--- src/rtl/frame_gen_pkg.sv ---
// Shared types for the frame timing generator: sequencer states and test-pattern selectors.
package frame_gen_pkg;

  typedef enum logic [2:0] {
    ST_IDLE,
    ST_VFRONT,
    ST_LINE,
    ST_HBLANK,
    ST_VBLANK
  } state_e;

  localparam logic [1:0] PAT_XRAMP = 2'd0;
  localparam logic [1:0] PAT_YRAMP = 2'd1;
  localparam logic [1:0] PAT_CHECK = 2'd2;
  localparam logic [1:0] PAT_FRAME = 2'd3;

endpackage

--- src/rtl/frame_pattern_gen.sv ---
// Combinational test-pattern mapper: (x, y, frame count, pattern select) -> pixel value.
module frame_pattern_gen
  import frame_gen_pkg::*;
#(
  parameter int unsigned DATA_W = 12
) (
  input  logic [15:0]       x,
  input  logic [15:0]       y,
  input  logic [7:0]        frame,
  input  logic [1:0]        pattern,
  output logic [DATA_W-1:0] pixel
);

  // Ramps truncate to DATA_W, so upper coordinate bits may go unused.
  logic unused_coord;
  assign unused_coord = ^{x, y};

  always_comb begin
    pixel = '0;
    case (pattern)
      PAT_XRAMP: pixel = x[DATA_W-1:0];
      PAT_YRAMP: pixel = y[DATA_W-1:0];
      PAT_CHECK: pixel = (x[4] ^ y[4]) ? '1 : '0;
      PAT_FRAME: pixel = DATA_W'(frame);
      default:   pixel = '0;
    endcase
  end

endmodule

--- src/rtl/frame_timing_gen.sv ---
// Sensor timing emulator producing FVAL/LVAL/pixel frames.
// Define FRAMEGEN_PATTERN_EN to compile in the test-pattern generator; otherwise oDATA is held at 0.
module frame_timing_gen
  import frame_gen_pkg::*;
#(
  parameter int unsigned H_ACTIVE = 640,
  parameter int unsigned H_BLANK  = 160,
  parameter int unsigned V_ACTIVE = 480,
  parameter int unsigned V_FRONT  = 16,
  parameter int unsigned V_BLANK  = 1000,
  parameter int unsigned DATA_W   = 12
) (
  input  logic              iCLK,
  input  logic              iRST,
  input  logic              iEN,
  input  logic [1:0]        iPattern,
  output logic              oFVAL,
  output logic              oLVAL,
  output logic [DATA_W-1:0] oDATA,
  output logic              oFrame_Start,
  output logic [7:0]        oFrame_Cnt
);

  localparam logic [15:0] HA_LAST = 16'(H_ACTIVE - 1);
  localparam logic [15:0] HB_LAST = 16'(H_BLANK - 1);
  localparam logic [15:0] VA_LAST = 16'(V_ACTIVE - 1);
  localparam logic [15:0] VF_LAST = 16'(V_FRONT - 1);
  localparam logic [15:0] VB_LAST = 16'(V_BLANK - 1);

  state_e      state, state_nxt;
  logic [15:0] cnt, cnt_nxt;
  logic [15:0] y, y_nxt;
  logic [7:0]  fcnt_nxt;
  logic        start_nxt;
  logic        fval_nxt;
  logic        lval_nxt;

  // cnt counts up from 0 in every state, so during LINE it is the x coordinate.
  always_comb begin
    state_nxt = state;
    cnt_nxt   = cnt + 16'd1;
    y_nxt     = y;
    fcnt_nxt  = oFrame_Cnt;
    start_nxt = 1'b0;
    case (state)
      ST_IDLE: begin
        cnt_nxt = '0;
        if (iEN) begin
          state_nxt = ST_VFRONT;
          start_nxt = 1'b1;
        end
      end
      ST_VFRONT: begin
        if (cnt == VF_LAST) begin
          state_nxt = ST_LINE;
          cnt_nxt   = '0;
          y_nxt     = '0;
        end
      end
      ST_LINE: begin
        if (cnt == HA_LAST) begin
          state_nxt = ST_HBLANK;
          cnt_nxt   = '0;
        end
      end
      ST_HBLANK: begin
        if (cnt == HB_LAST) begin
          cnt_nxt = '0;
          if (y == VA_LAST) begin
            state_nxt = ST_VBLANK;
            fcnt_nxt  = oFrame_Cnt + 8'd1;
          end else begin
            state_nxt = ST_LINE;
            y_nxt     = y + 16'd1;
          end
        end
      end
      ST_VBLANK: begin
        if (cnt == VB_LAST) begin
          cnt_nxt = '0;
          if (iEN) begin
            state_nxt = ST_VFRONT;
            start_nxt = 1'b1;
          end else begin
            state_nxt = ST_IDLE;
          end
        end
      end
      default: begin
        state_nxt = ST_IDLE;
        cnt_nxt   = '0;
      end
    endcase
    fval_nxt = (state_nxt == ST_VFRONT) || (state_nxt == ST_LINE) || (state_nxt == ST_HBLANK);
    lval_nxt = (state_nxt == ST_LINE);
  end

`ifdef FRAMEGEN_PATTERN_EN
  logic [1:0]        pat;
  logic [DATA_W-1:0] pixel;

  frame_pattern_gen #(.DATA_W(DATA_W)) u_pattern (
    .x       (cnt_nxt),
    .y       (y_nxt),
    .frame   (fcnt_nxt),
    .pattern (pat),
    .pixel   (pixel)
  );

  always_ff @(posedge iCLK) begin
    if (iRST) begin
      pat <= '0;
    end else if (start_nxt) begin
      pat <= iPattern;
    end
  end
`else
  logic unused_pattern;
  assign unused_pattern = ^iPattern;
`endif

  always_ff @(posedge iCLK) begin
    if (iRST) begin
      state        <= ST_IDLE;
      cnt          <= '0;
      y            <= '0;
      oFrame_Cnt   <= '0;
      oFVAL        <= 1'b0;
      oLVAL        <= 1'b0;
      oDATA        <= '0;
      oFrame_Start <= 1'b0;
    end else begin
      state        <= state_nxt;
      cnt          <= cnt_nxt;
      y            <= y_nxt;
      oFrame_Cnt   <= fcnt_nxt;
      oFVAL        <= fval_nxt;
      oLVAL        <= lval_nxt;
      oFrame_Start <= start_nxt;
`ifdef FRAMEGEN_PATTERN_EN
      oDATA        <= lval_nxt ? pixel : '0;
`else
      oDATA        <= '0;
`endif
    end
  end

endmodule

--- config.mk ---
export PLATFORM = asap7
export DESIGN_NAME = frame_timing_gen
export DESIGN_NICKNAME = d
export VERILOG_FILES = /design/src/rtl/frame_gen_pkg.sv /design/src/rtl/frame_pattern_gen.sv /design/src/rtl/frame_timing_gen.sv
export SDC_FILE = /design/constraint.sdc
export NUM_CORES = 1
export LEC_CHECK = 0
export BUFFER_PORTS_ARGS = -buffer_cell BUFx2_ASAP7_75t_R
export CAP_MARGIN = 20
export CORE_MARGIN = 0.5
export CORE_UTILIZATION = 40
export CORNER = BC
export CTS_BUF_LIST = BUFx2_ASAP7_75t_R BUFx4_ASAP7_75t_R BUFx8_ASAP7_75t_R
export CTS_CLUSTER_DIAMETER = 10
export DETAILED_ROUTE_END_ITERATION = 8
export GPL_ROUTABILITY_DRIVEN = 0
export MAX_ROUTING_LAYER = M5
export PLACE_DENSITY = 0.61
export SLEW_MARGIN = 25
export SYNTH_ARGS = -nofsm -noshare
export SYNTH_HDL_FRONTEND = slang
export SYNTH_SLANG_ARGS = --single-unit
--- constraint.sdc ---
# times in ps, capacitances in fF
create_clock -name iCLK -period 230 [get_ports iCLK]
set_clock_uncertainty 10 [all_clocks]
set_input_delay 11.5 -clock iCLK [delete_from_list [all_inputs] [get_ports iCLK]]
set_output_delay 11.5 -clock iCLK [all_outputs]
set_load 10 [all_outputs]
# --- Word-level counts from Yosys, hierarchy flattened ---
# Index checks and enable logic that the tools add are counted.
classes:
  n_addsub: 3
  n_mul: 0
  div: 0
  order_cmp: 0
  n_eq_ne: 15
  shifts: 0
  n_mux: 20
  n_bitwise: 0
  n_reduce_logical: 6
ops:
  columns: ["op", "n"]
  rows:
  - ["two-way mux 16 bit", 7]
  - ["case mux 16 bit (4 select lines)", 1]
  - ["adder 16 x 1 -> 16 bit (second input constant)", 2]
  - ["equality test 16 x 10 -> 1 bit (second input constant)", 2]
  - ["case mux 16 bit (2 select lines)", 1]
  - ["two-way mux 3 bit", 6]
  - ["equality test 16 x 4 -> 1 bit (second input constant)", 1]
  - ["equality test 16 x 8 -> 1 bit (second input constant)", 1]
  - ["equality test 16 x 9 -> 1 bit (second input constant)", 1]
  - ["case mux 3 bit (5 select lines)", 1]
  - ["equality test 3 x 2 -> 1 bit (second input constant)", 4]
  - ["adder 8 x 1 -> 8 bit (second input constant)", 1]
  - ["equality test 3 x 1 -> 1 bit (second input constant)", 2]
  - ["!= test 2 bit (second input constant)", 3]
  - ["AND reduction 4 bit", 1]
  - ["equality test 3 bit (second input constant)", 1]
  - ["logical NOT 3 bit", 1]
  - ["two-way mux 1 bit", 3]
  - ["AND reduction 3 bit", 1]
  - ["logical OR 1 bit", 2]
  - ["case mux 1 bit (2 select lines)", 1]
  - ["nonzero test 2 bit", 1]
word_totals:
  regBits: 46
  latchBits: 0
  ramBits: 0
  mem_bits_ro: 0
  wordCells: 51
  memories: 0

# --- Logic depth before layout (Yosys ltp) ---
# Gate-level depths: netlist of the first run.
logic_depth:
  word_depth: 7
  mapped_depth: 10

# --- Worst setup path before layout of the first run ---
# Ideal clock, no wire load.
synth_path:
  kind: "reg-to-reg"
  startpoint: "register y[3]"
  endpoint: "register y[12]"
  t_arrival_ps: 244.7
  required_time_ps: 205.9
  slack_ps: -38.8
  stages_incl_launch_ff: 10
  synth_period_minus_slack_ps: 268.8
  cell_sequence: "DFFHQNx1 -> OR5x2 -> OR5x1 -> OR3x1 -> BUFx6f -> AND3x2 -> BUFx6f -> BUFx12f -> OR3x1 -> NAND3x1"
synth_between:
  elab_chain_cells: 4
  word_cells_on_any_way: 7
synth_rtl:
  columns: ["element", "line", "text"]
  rows:
  - ["start: declaration", "frame_timing_gen.sv:32", "logic [15:0] y, y_nxt;"]
  - ["start signal: assignment", "frame_timing_gen.sv:135", "y <= y_nxt;"]
  - ["adder 16 x 1 -> 16 bit", "frame_timing_gen.sv:74", "y_nxt = y + 16'd1;"]
  - ["two-way mux 16 bit", "frame_timing_gen.sv:69", "if (y == VA_LAST) begin"]
  - ["two-way mux 16 bit", "frame_timing_gen.sv:67", "if (cnt == HB_LAST) begin"]
  - ["case mux 16 bit (2 select lines)", "frame_timing_gen.sv:45", "case (state)"]
# Parallel ways exist; a longest one is shown, timed or not. The select of a mux whose other input is x is not followed.
# A chain may end at the register's enable or synchronous reset.

# --- Final worst setup path of the first run ---
layout_path:
  startpoint: "register y[4]"
  endpoint: "register oFrame_Cnt[5]"
layout_between:
  elab_chain_cells: 2
layout_rtl:
  columns: ["element", "line", "text"]
  rows:
  - ["equality test 16 x 9 -> 1 bit", "frame_timing_gen.sv:69", null]
  - ["AND reduction 3 bit (no source line)", null, null]
  - ["end signal: assignment", "frame_timing_gen.sv:136", "oFrame_Cnt <= fcnt_nxt;"]
  - ["end: declaration", "frame_timing_gen.sv:21", "output logic [7:0] oFrame_Cnt"]
# Every way passes these cells.

==> results by group, run 1 <==
Synthesis
  – Synth cell types: 36
  – Yosys Warn Count: 1
  – Most frequent cell after synthesis: DFFHQNx1
  – Syn Area/Cell: approximately 0.12 um^2
  – Synth top area share: 0.350
  – Area contributors post-synth: DFFHQNx1 (35%), AND3x1 (5.7%), BUFx2 (4.6%), NAND2x1 (4.1%), INVx1 (4.0%)
  – Flops & latches, synth: between 40 and 50
  – Async SR Flop Fraction: 0
  – Netlist Area Pre-Place: approximately 38 um^2
  – Predominant post-synthesis flop cell: DFFHQNx1
  – Largest area contributor in the netlist: DFFHQNx1
  – Commonest cells in the netlist: DFFHQNx1 (46), INVx1 (35), AND3x1 (25)
  – Syn Inst Count: ~310
  – Sequential fraction of the synthesis area: 0.350

Finish
  – Fill cell count: between 500 and 600
  – Multi-input logic area: 21.1 um^2
  – Finished Cell Area: around 47 um^2
  – Final core occ: 0.494
  – Register area: about 13 um^2
  – Fin nets: slightly below 400
  – Layout cell share with drive strength beyond 1: 0.380
  – Layout area overhead: 21.9%
  – Ant. Diodes: 0

CTS
  – H-tree levels: 2
  – Num CTS Buffers: 5
  – CTS Root Cell: BUFx2
  – Clk slew on worst S/H paths: roughly 33 ps
  – CTS tree: built
  – CTS Buffer Depth: 2
  – Worst-Skew Late Latency: ~43 ps
  – CTS sink cnt: 46

Timing
  – Slew Limit Fails: 0
  – Post-route minimum period: 250 ps
  – Fmax: ~4 GHz
  – Final hold vios: 0
  – Slew HR: 0.794
  – RSZ-0062 raised after global routing: true
  – Fin worst setup slack: -20.0 ps
  – Setup violations, final: 21
  – Fin crit share: 1.09
  – Worst Max-Slew Pin Slew: around 66 ps

Critical path
  – R2R setup slack: -20 ps
  – Crit path DAT: ~280 ps
  – Critical path class: flop to flop
  – Crit-path max cell delay: approximately 42 ps
  – Worst path required time: roughly 260 ps
  – Critical-path top delay cell: DFFHQNx1
  – Cell mode on critical path: OR5x1
  – CP Launch Type: flop
  – CP Depth: 7
  – Crit path max-delay family: simple AND/OR/NAND/NOR gates
  – Maximum net fanout on the critical path: 6
  – Worst Path Buf+Inv: 1
  – Cell chain of the critical path: OR5x2 > OR5x1 > OR3x1 > BUFx6f > OR5x1 > XNOR2x2 > AND2x2
  – Setup crit end kind: flop
  – Worst R2R Path Depth: 7

Floorplan
  – Core Area: 94.5 um^2
  – Cell Rows: 36
  – Top Ports: 28
  – Starting Density: 0.405
  – Die ar.: 116 um^2
  – Die Span Y: around 11 um
  – Chip width: between 10 and 15 um

Drt
  – Detailed Routing Iterations Pass 1: 4
  – Antenna Nets Post-Route: 0
  – Initial DRC Count: 65
  – Routed vias/inst: just over 6
  – DRC Markers: 0
  – Final WL: ~660 um
  – Wirelength per Cell: approximately 1.4 um
  – Via count: approximately 2,800

Placed design
  – Hpwl dp: 483 um
  – Number of buffers added on ports: 13
  – DP Worst Slack: -19.8 ps
  – Cell area after placement: about 45 um^2

Global routing
  – M2 Usage GRT: 0.165
  – Congestion Overflow GR: 0
  – M4 Usage GRT: 0.0186
  – M3 Use GR: 0.150
  – Vias in the first global route: ~2,600
  – GR Util All Layers: 0.0950
  – Top Usage Layer GRT: M2
  – First-pass GRT wire length: between 1000 and 1500 um
  – Largest net degree at the start of global routing: 28

Pwr
  – Leak: between 30 and 40 nW
  – Peak VDD IR: 3.22 mV
  – Switching pwr: between 100 and 150 uW
  – Clock Power Share: 0.293
  – Combinational power share: 0.088
  – Power per Cell Area: approximately 10,000 nW/um^2
  – Power consumption: between 400 and 500 uW
  – Int Pwr: between 300 and 400 uW
  – Reg power frac: 0.619
  – Sw frac: 0.278

Run
  – Max-cap viol count: 0

Min path
  – Hold Path Depth: 5
  – HP Class: input pin to flop

Run status
  – Outcome: finished with violations
  – Failing checks: setup timing
layer usage:
layer  part of all wire  wire (um)
M6                    0          0
M7                    0          0
M4                0.043         28
M3                 0.52        342
M2                 0.41        270
M5                0.024         16
worst register-to-register path, stage by stage, from the launching register on:
cell      delay [ps]
DFFHQNx1          42
OR5x2             41
OR5x1             31
OR3x1             30
BUFx6f            18
OR5x1             37
XNOR2x2           23
AND2x2            14
worst paths after layout:
path / start / to
worst min-delay path: iEN / oFrame_Start$_SDFF_PP0_
worst min register to register: y[15]$_SDFFE_PP0P_ / y[15]$_SDFFE_PP0P_
worst max-delay path: y[4]$_SDFFE_PP0P_ / oFrame_Cnt[5]$_SDFFE_PP0P_
worst max register to register: y[4]$_SDFFE_PP0P_ / oFrame_Cnt[5]$_SDFFE_PP0P_
through the flow:
stage	hold WS (ps)	cells	setup TNS, ps
6_report	7.22	456	-208
2_1_floorplan	15.3	320	-499
5_1_grt	5.64	456	-357
3_3_place_gp	20.0	434	-165
4_1_cts	6.51	450	-188
3_5_place_dp	20.7	434	-200
power by group through the flow:
stage          combinational (mW)  clock (mW)  sequential (mW)
2_1_floorplan              0.0406           0            0.315
5_1_grt                    0.0444       0.155            0.303
3_3_place_gp               0.0399           0            0.314
6_report                   0.0429       0.143            0.302
4_1_cts                    0.0424       0.148            0.302
3_5_place_dp               0.0398           0            0.314
cell families (layout without fill, tap and decap cells):
logic type,Yosys count,in the layout,synth area share
and+or+nand+nor,156,156,0.406
buffers and inverters,63,127,0.102
DFF,46,46,0.350
AOI/OAI and AO/OA,33,33,0.0982
xor gates and xnor gates,10,10,0.0419
other,1,12,0.00114
registers in the layout, indices dropped and copies added (netlist names):
register,count
cnt,16
oFVAL,1
oFrame_Cnt,8
oFrame_Start,1
oLVAL,1
state,3
y,16
repair_timing:
action	4_1_cts	5_1_grt
hold buffers	6	0
endpoints found under the setup margin	22	36
setup buffers	2	5
endpoints found under the hold margin	5	0
resized for setup	2	7
pin swaps	7	7
cloned	0	1
final cells by class:
type / instances / share of cell area
clock buffers: 6 / 0.00937
clock inverters: 2 / 0.00344
inverters: 35 / 0.0328
multi-input cells: 199 / 0.452
flip-flops and latches: 46 / 0.288
well taps: 72 / 0.0450
tie cells: 12 / 0.0112
repair buffers: 84 / 0.159
cells in the final DEF (no fill, tap or decap):
| master | instances |
|---|---|
| AND5x1 | 2 |
| INVx2 | 1 |
| OA22x2 | 1 |
| NAND2x1 | 18 |
| OR3x1 | 17 |
| NOR2x1 | 15 |
| AND3x4 | 1 |
| OR3x4 | 5 |
| AND3x1 | 24 |
| OA211x2 | 1 |
| AND3x2 | 1 |
| BUFx6f | 6 |
| AOI21x1 | 3 |
| AOI211x1 | 2 |
| OAI21x1 | 10 |
| XNOR2x2 | 7 |
| AND4x2 | 1 |
| INVx5 | 1 |
| OR2x4 | 1 |
| OR5x1 | 13 |
| DFFHQNx1 | 45 |
| BUFx3 | 59 |
| AO221x1 | 3 |
| INVx1 | 35 |
| AND4x1 | 7 |
| OR5x2 | 1 |
| OR4x2 | 1 |
| NAND3x1 | 9 |
| DFFHQNx2 | 1 |
| OR4x1 | 12 |
| NOR3x1 | 2 |
| OR3x2 | 1 |
| AND2x2 | 16 |
| XOR2x2 | 3 |
| OA21x2 | 4 |
| BUFx2 | 25 |
| AO21x1 | 9 |
| OR2x2 | 8 |
| TIELOx1 | 12 |
| NOR2x2 | 1 |
No activity file was read; power rests on OpenSTA's default activity.
==> run 2: changes to the inputs <==
--- a/config.mk
+++ b/config.mk
@@ -5,7 +5,6 @@
 export SDC_FILE = /design/constraint.sdc
 export NUM_CORES = 1
 export LEC_CHECK = 0
-export BUFFER_PORTS_ARGS = -buffer_cell BUFx2_ASAP7_75t_R
 export CAP_MARGIN = 20
 export CORE_MARGIN = 0.5
 export CORE_UTILIZATION = 40
@@ -13,9 +12,10 @@
 export CTS_BUF_LIST = BUFx2_ASAP7_75t_R BUFx4_ASAP7_75t_R BUFx8_ASAP7_75t_R
 export CTS_CLUSTER_DIAMETER = 10
 export DETAILED_ROUTE_END_ITERATION = 8
+export DONT_BUFFER_PORTS = 1
 export GPL_ROUTABILITY_DRIVEN = 0
 export MAX_ROUTING_LAYER = M5
-export PLACE_DENSITY = 0.61
+export PLACE_DENSITY = 0.58
 export SLEW_MARGIN = 25
 export SYNTH_ARGS = -nofsm -noshare
 export SYNTH_HDL_FRONTEND = slang
==> run 2 against run 1 <==
Effect of this change: the flow still finishes with violations (setup timing); utilization shrank 0.68 points; via count shrank 1.9%; die area is the same; sequential power is essentially flat; flip-flop and latch count is the same; clock power grew 5%; setup slack gained 4.2 ps; combinational power shrank 2%; global-route usage grew 0.27 points; first-iteration DRC count shrank 22%; wire length grew 4.9%.
==> results by group, run 2 (same netlist as run 1, synthesis figures left out) <==
Run status
  – Outcome: finished with violations
  – Failing checks: setup timing

CTS
  – Num CTS Buffers: 5
  – H-tree levels: 2
  – CTS Buffer Depth: 2
  – Worst-Skew Late Latency: around 43 ps
  – CTS Root Cell: BUFx2
  – CTS sink cnt: 46
  – Clk slew on worst S/H paths: around 34 ps
  – CTS tree: built

Pwr
  – Clock Power Share: 0.303
  – Reg power frac: 0.612
  – Sw frac: 0.291
  – Power per Cell Area: 10,700 nW/um^2
  – Combinational power share: 0.085
  – Switching pwr: 144 uW
  – Peak VDD IR: 3.29 mV
  – Int Pwr: 350 uW
  – Leak: 33.6 nW

Run
  – Max-cap viol count: 0

Floorplan
  – Starting Density: 0.405
  – Chip width: between 10 and 15 um
  – Top Ports: 28
  – Die ar.: approximately 120 um^2
  – Die Span Y: between 10 and 15 um
  – Cell Rows: 36
  – Core Area: approximately 94 um^2

Finish
  – Fin nets: between 300 and 400
  – Most frequent cells in the layout: BUFx3 (50), DFFHQNx1 (46), INVx1 (35)
  – Layout area overhead: 20.3%
  – Biggest regs: cnt: 16 flops, y: 16 flops, oFrame_Cnt: 8 flops
  – Layout cell share with drive strength beyond 1: 0.368
  – Ant. Diodes: 0
  – Leading cell type in the layout, fill and taps excluded: BUFx3
  – Final core occ: 0.487

Global routing
  – Congestion Overflow GR: 0
  – Largest net degree at the start of global routing: 35
  – First-pass GRT wire length: 1110 um
  – GR Util All Layers: 0.0977
  – Vias in the first global route: about 2,600

Drt
  – WL M3: approximately 360 um
  – Wirelength per Cell: about 1.6 um
  – DRC Markers: 0
  – Antenna Nets Post-Route: 0
  – DR top layer: M5
  – Final WL: approximately 690 um
  – M2 WL: 274 um
  – Detailed Routing Iterations Pass 1: 4
  – M4 wire len: approximately 33 um
  – Initial DRC Count: 51
  – Via count: around 2,700
  – Routed vias/inst: about 6.2

Critical path
  – Capturing point of the worst reg2reg path: oFrame_Cnt[5]$_SDFFE_PP0P_
  – Worst R2R Path Depth: 7
  – Setup crit end kind: flop
  – R2R setup slack: -16 ps
  – RR Startpoint: y[4]$_SDFFE_PP0P_
  – Critical path class: flop to flop
  – Crit path DAT: about 270 ps
  – Maximum net fanout on the critical path: 7
  – Worst path required time: approximately 260 ps
  – CP Launch Type: flop

Timing
  – Post-route minimum period: between 200 and 250 ps
  – Fmax: approximately 4.1 GHz
  – RSZ-0062 raised after global routing: true
  – Fin crit share: 1.07
  – Fin worst setup slack: -15.8 ps
  – Setup violations, final: 21
  – Setup TNS: -163 ps
  – Slew HR: 0.653
  – Final hold vios: 0
  – Slew Limit Fails: 0
  – Worst Max-Slew Pin Slew: ~110 ps

Min path
  – HP Class: input pin to flop
  – Min-Delay Endpoint: oFVAL$_SDFF_PP0_
  – Hold Path Depth: 5
  – Min-delay src: iEN

Placed design
  – Number of buffers added on ports: 0
  – Hpwl dp: 473 um
[run 2: changes by cell type in the layout (fill, tap and decap cells not counted), sizes merged]
cell / previous run / this run
INV: 37 / 38
BUF: 90 / 77
[run 2: worst max path at each step]
stage                                 start                         end  slack (ps)  depth (start not counted)
after floorplan           y[0]$_SDFFE_PP0P_          y[12]$_SDFFE_PP0P_         -27                          9
after global placement    y[4]$_SDFFE_PP0P_  oFrame_Cnt[5]$_SDFFE_PP0P_         -24                          7
after detailed placement  y[4]$_SDFFE_PP0P_  oFrame_Cnt[5]$_SDFFE_PP0P_         -25                          7
after CTS                 y[4]$_SDFFE_PP0P_  oFrame_Cnt[5]$_SDFFE_PP0P_         -16                          7
after global routing      y[4]$_SDFFE_PP0P_  oFrame_Cnt[5]$_SDFFE_PP0P_         -18                          7
final                     y[4]$_SDFFE_PP0P_  oFrame_Cnt[5]$_SDFFE_PP0P_         -16                          7
[run 2: cell type report]
class,instances,area [um^2]
inverter,35,1.53
sequential,46,13.4
multi-input combinational,199,21.4
tie,12,0.525
fill,519,48.4
timing repair buffer,72,6.49
tap,72,2.10
clock inverter,3,0.248
clock buffer,5,0.365
[run 2: stage by stage]
stage | setup WS [ps] | std cells | hold slack (ps) | instance area, um^2 | power, mW
CTS | -16.4 | 441 | 1.39 | 45.6 | 0.495
finish | -15.8 | 444 | 3.33 | 46.0 | 0.494
global placement | -24.1 | 413 | 0.867 | 43.1 | 0.348
global route | -18.1 | 444 | 2.08 | 46.0 | 0.506
detailed placement | -25.2 | 413 | 1.18 | 43.1 | 0.348
floorplan | -27.2 | 320 | 15.3 | 38.9 | 0.355
[run 2: worst max-delay path: stages, from the launching register on]
cell,delay (ps)
DFFHQNx1,43
OR5x2,41
OR5x1,31
OR3x2,30
BUFx6f,16
OR5x1,32
XNOR2x2,22
AND2x2,14
[run 2: metal layers]
metal	up-vias	track usage
M7	-	-
M6	0	-
M5	0	0.0196
M4	24	0.0175
M3	90	0.161
M2	1465	0.166
M1	1165	-
[run 2: power by group through the flow]
stage / clock network (mW) / registers [mW] / logic (mW)
6_report: 0.150 / 0.303 / 0.0422
3_5_place_dp: 0 / 0.314 / 0.0335
5_1_grt: 0.159 / 0.303 / 0.0435
2_1_floorplan: 0 / 0.315 / 0.0406
3_3_place_gp: 0 / 0.314 / 0.0335
4_1_cts: 0.151 / 0.303 / 0.0416
[run 2: what timing repair did]
action / in CTS / in global routing
hold buffers: 15 / 0
gates cloned: 1 / 1
pin swaps: 3 / 14
endpoints found under the setup margin: 22 / 35
resized for setup: 7 / 3
hold endpoints to repair: 46 / 0
setup buffers: 4 / 2
==> run 3: changes to the inputs <==
--- a/config.mk
+++ b/config.mk
@@ -15,7 +15,7 @@
 export DONT_BUFFER_PORTS = 1
 export GPL_ROUTABILITY_DRIVEN = 0
 export MAX_ROUTING_LAYER = M5
-export PLACE_DENSITY = 0.58
+export PLACE_DENSITY = 0.56
 export SLEW_MARGIN = 25
 export SYNTH_ARGS = -nofsm -noshare
 export SYNTH_HDL_FRONTEND = slang
==> constraint.sdc (replaced) <==
# times in ps, capacitances in fF
create_clock -name iCLK -period 233 [get_ports iCLK]
set_clock_uncertainty 10 [all_clocks]
set_input_delay 11.65 -clock iCLK [delete_from_list [all_inputs] [get_ports iCLK]]
set_output_delay 11.65 -clock iCLK [all_outputs]
set_load 10 [all_outputs]
==> run 3 against run 2 <==
Effect of this change: the run still ends with setup timing unresolved; via count up 3.4%; design area up 2.8%; clock power up 23%; critical path depth unchanged; largest power group unchanged; highest routed layer unchanged.
==> results by group, run 3 (same netlist as run 1, synthesis figures left out) <==
Run status
  – Outcome: finished with violations
  – Failing checks: setup timing

Finish
  – Leading cell type in the layout, fill and taps excluded: BUFx3
  – Ant. Diodes: 0
  – Most frequent cells in the layout: BUFx3 (58), DFFHQNx1 (46), INVx1 (35)
  – Biggest regs: cnt: 16 flops, y: 16 flops, oFrame_Cnt: 8 flops
  – Fin nets: a little under 400
  – Fill cell count: 490
  – Finished Cell Area: between 40 and 50 um^2
  – Layout area overhead: 23.6%
  – Layout cell share with drive strength beyond 1: 0.391

Drt
  – Antenna Nets Post-Route: 0
  – Initial DRC Count: 72
  – Wirelength per Cell: 1.53 um
  – DR top layer: M5
  – M4 wire len: between 30 and 40 um
  – WL M3: between 300 and 400 um
  – Routed vias/inst: 6.19
  – Final WL: between 700 and 800 um
  – Via count: 2,837
  – Detailed Routing Iterations Pass 1: 2
  – DRC Markers: 0
  – M2 WL: 301 um

Floorplan
  – Starting Density: 0.405
  – Chip width: ~11 um
  – Die ar.: about 120 um^2
  – Core Area: between 90 and 100 um^2
  – Top Ports: 28
  – Cell Rows: 36
  – Die Span Y: roughly 11 um

Critical path
  – R2R setup slack: -14 ps
  – Critical path class: flop to flop
  – Worst Setup SP: y[4]$_SDFFE_PP0P_
  – Critical-path top delay cell: DFFHQNx1
  – CP Launch Type: flop
  – Crit path capture: oFrame_Cnt[3]$_SDFFE_PP0P_
  – Cell chain of the critical path: OR5x2 > OR5x1 > OR3x2 > BUFx3 > OR4x1 > XNOR2x2 > AND2x2
  – Worst path required time: 257 ps
  – RR Startpoint: y[4]$_SDFFE_PP0P_
  – Crit path DAT: approximately 270 ps
  – Setup crit end kind: flop
  – Maximum net fanout on the critical path: 6
  – Worst R2R Path Depth: 7
  – Capturing point of the worst reg2reg path: oFrame_Cnt[3]$_SDFFE_PP0P_
  – Crit-path max cell delay: 42 ps

Pwr
  – Power consumption: 525 uW
  – Int Pwr: between 300 and 400 uW
  – Power per Cell Area: about 11,000 nW/um^2
  – Switching pwr: 131 uW
  – Peak VDD IR: ~3.7 mV
  – Clock Power Share: 0.352
  – Leak: ~35 nW
  – Reg power frac: 0.568
  – Combinational power share: 0.079
  – Sw frac: 0.250

Global routing
  – Vias in the first global route: about 2,600
  – Largest net degree at the start of global routing: 35
  – Congestion Overflow GR: 0
  – First-pass GRT wire length: 1150 um
  – GR Util All Layers: 0.101

Placed design
  – Number of buffers added on ports: 0
  – Cell area after placement: 43.3 um^2
  – Hpwl dp: about 480 um
  – DP Worst Slack: -15.7 ps

Timing
  – Post-route minimum period: between 200 and 250 ps
  – Setup TNS: -104 ps
  – Fin worst setup slack: -14.2 ps
  – Fmax: 4.05 GHz
  – RSZ-0062 raised after global routing: true
  – Final hold vios: 0
  – Setup violations, final: 16
  – Slew Limit Fails: 0
  – Hold Slack: a little under 6 ps
  – Slew HR: 0.663
  – Fin crit share: 1.06
  – Worst Max-Slew Pin Slew: 108 ps

CTS
  – CTS Root Cell: BUFx2
  – CTS tree: built
  – CTS sink cnt: 46
  – Num CTS Buffers: 5
  – CTS Buffer Depth: 2
  – Clk slew on worst S/H paths: about 32 ps
  – Worst-Skew Late Latency: 41 ps
  – H-tree levels: 2

Min path
  – HP Class: input pin to flop

Run
  – Max-cap viol count: 0
==> run 3: cell type report <==
class	count	area, um^2	share of cell area
Clock buffer	8	0.889	0.0188
Tie cell	12	0.525	0.0111
Sequential cell	46	13.4	0.284
Timing Repair Buffer	86	7.48	0.158
Multi-Input combinational cell	199	21.4	0.452
Inverter	35	1.53	0.0324
Tap cell	72	2.10	0.0444
==> run 3: metal layers <==
layer	track usage	up-vias
M3	0.157	85
M7	-	-
M6	-	0
M2	0.183	1538
M5	0.0200	0
M4	0.0189	21
M1	-	1193
==> run 3: timing repair <==
action / CTS / global route
resized for setup: 8 / 3
gates cloned: 1 / 1
setup endpoints to repair: 22 / 31
endpoints found under the hold margin: 46 / 0
setup buffers: 3 / 6
hold buffers: 23 / 0
pin swaps: 6 / 13
==> run 3: metrics by stage <==
step | utilization | std cells
after global placement | 0.458 | 416
after detailed placement | 0.458 | 416
after global routing | 0.501 | 458
after floorplan | - | 320
after CTS | 0.493 | 451
final | 0.501 | 458
==> run 3: worst min path at each step <==
stage / slack (ps) / endpoint / from / cells after the start
floorplan: 15 / oFrame_Start$_SDFF_PP0_ / iEN / 2
global placement: -0.7 / y[8]$_SDFFE_PP0P_ / iRST / 1
detailed placement: 0.3 / y[8]$_SDFFE_PP0P_ / iRST / 1
CTS: 5 / oFrame_Start$_SDFF_PP0_ / iEN / 5
global route: 5 / oFrame_Start$_SDFF_PP0_ / iEN / 5
finish: 6 / oFrame_Start$_SDFF_PP0_ / iEN / 5
==> run 3: power by group through the flow <==
stage                     clock network, mW  registers [mW]  logic [mW]
after floorplan                           0           0.311      0.0401
after global placement                    0           0.310      0.0332
after detailed placement                  0           0.310      0.0332
after CTS                             0.188           0.298      0.0414
after global routing                  0.196           0.299      0.0431
final                                 0.185           0.299      0.0417
==> run 3: worst max-delay path, delay by kind of cell, from the launching register on <==
kind | cells | cell delay, ps
xor gates and xnor gates | 1 | 22
DFF | 1 | 42
and+or+nand+nor | 5 | 146
buffers and inverters | 1 | 18
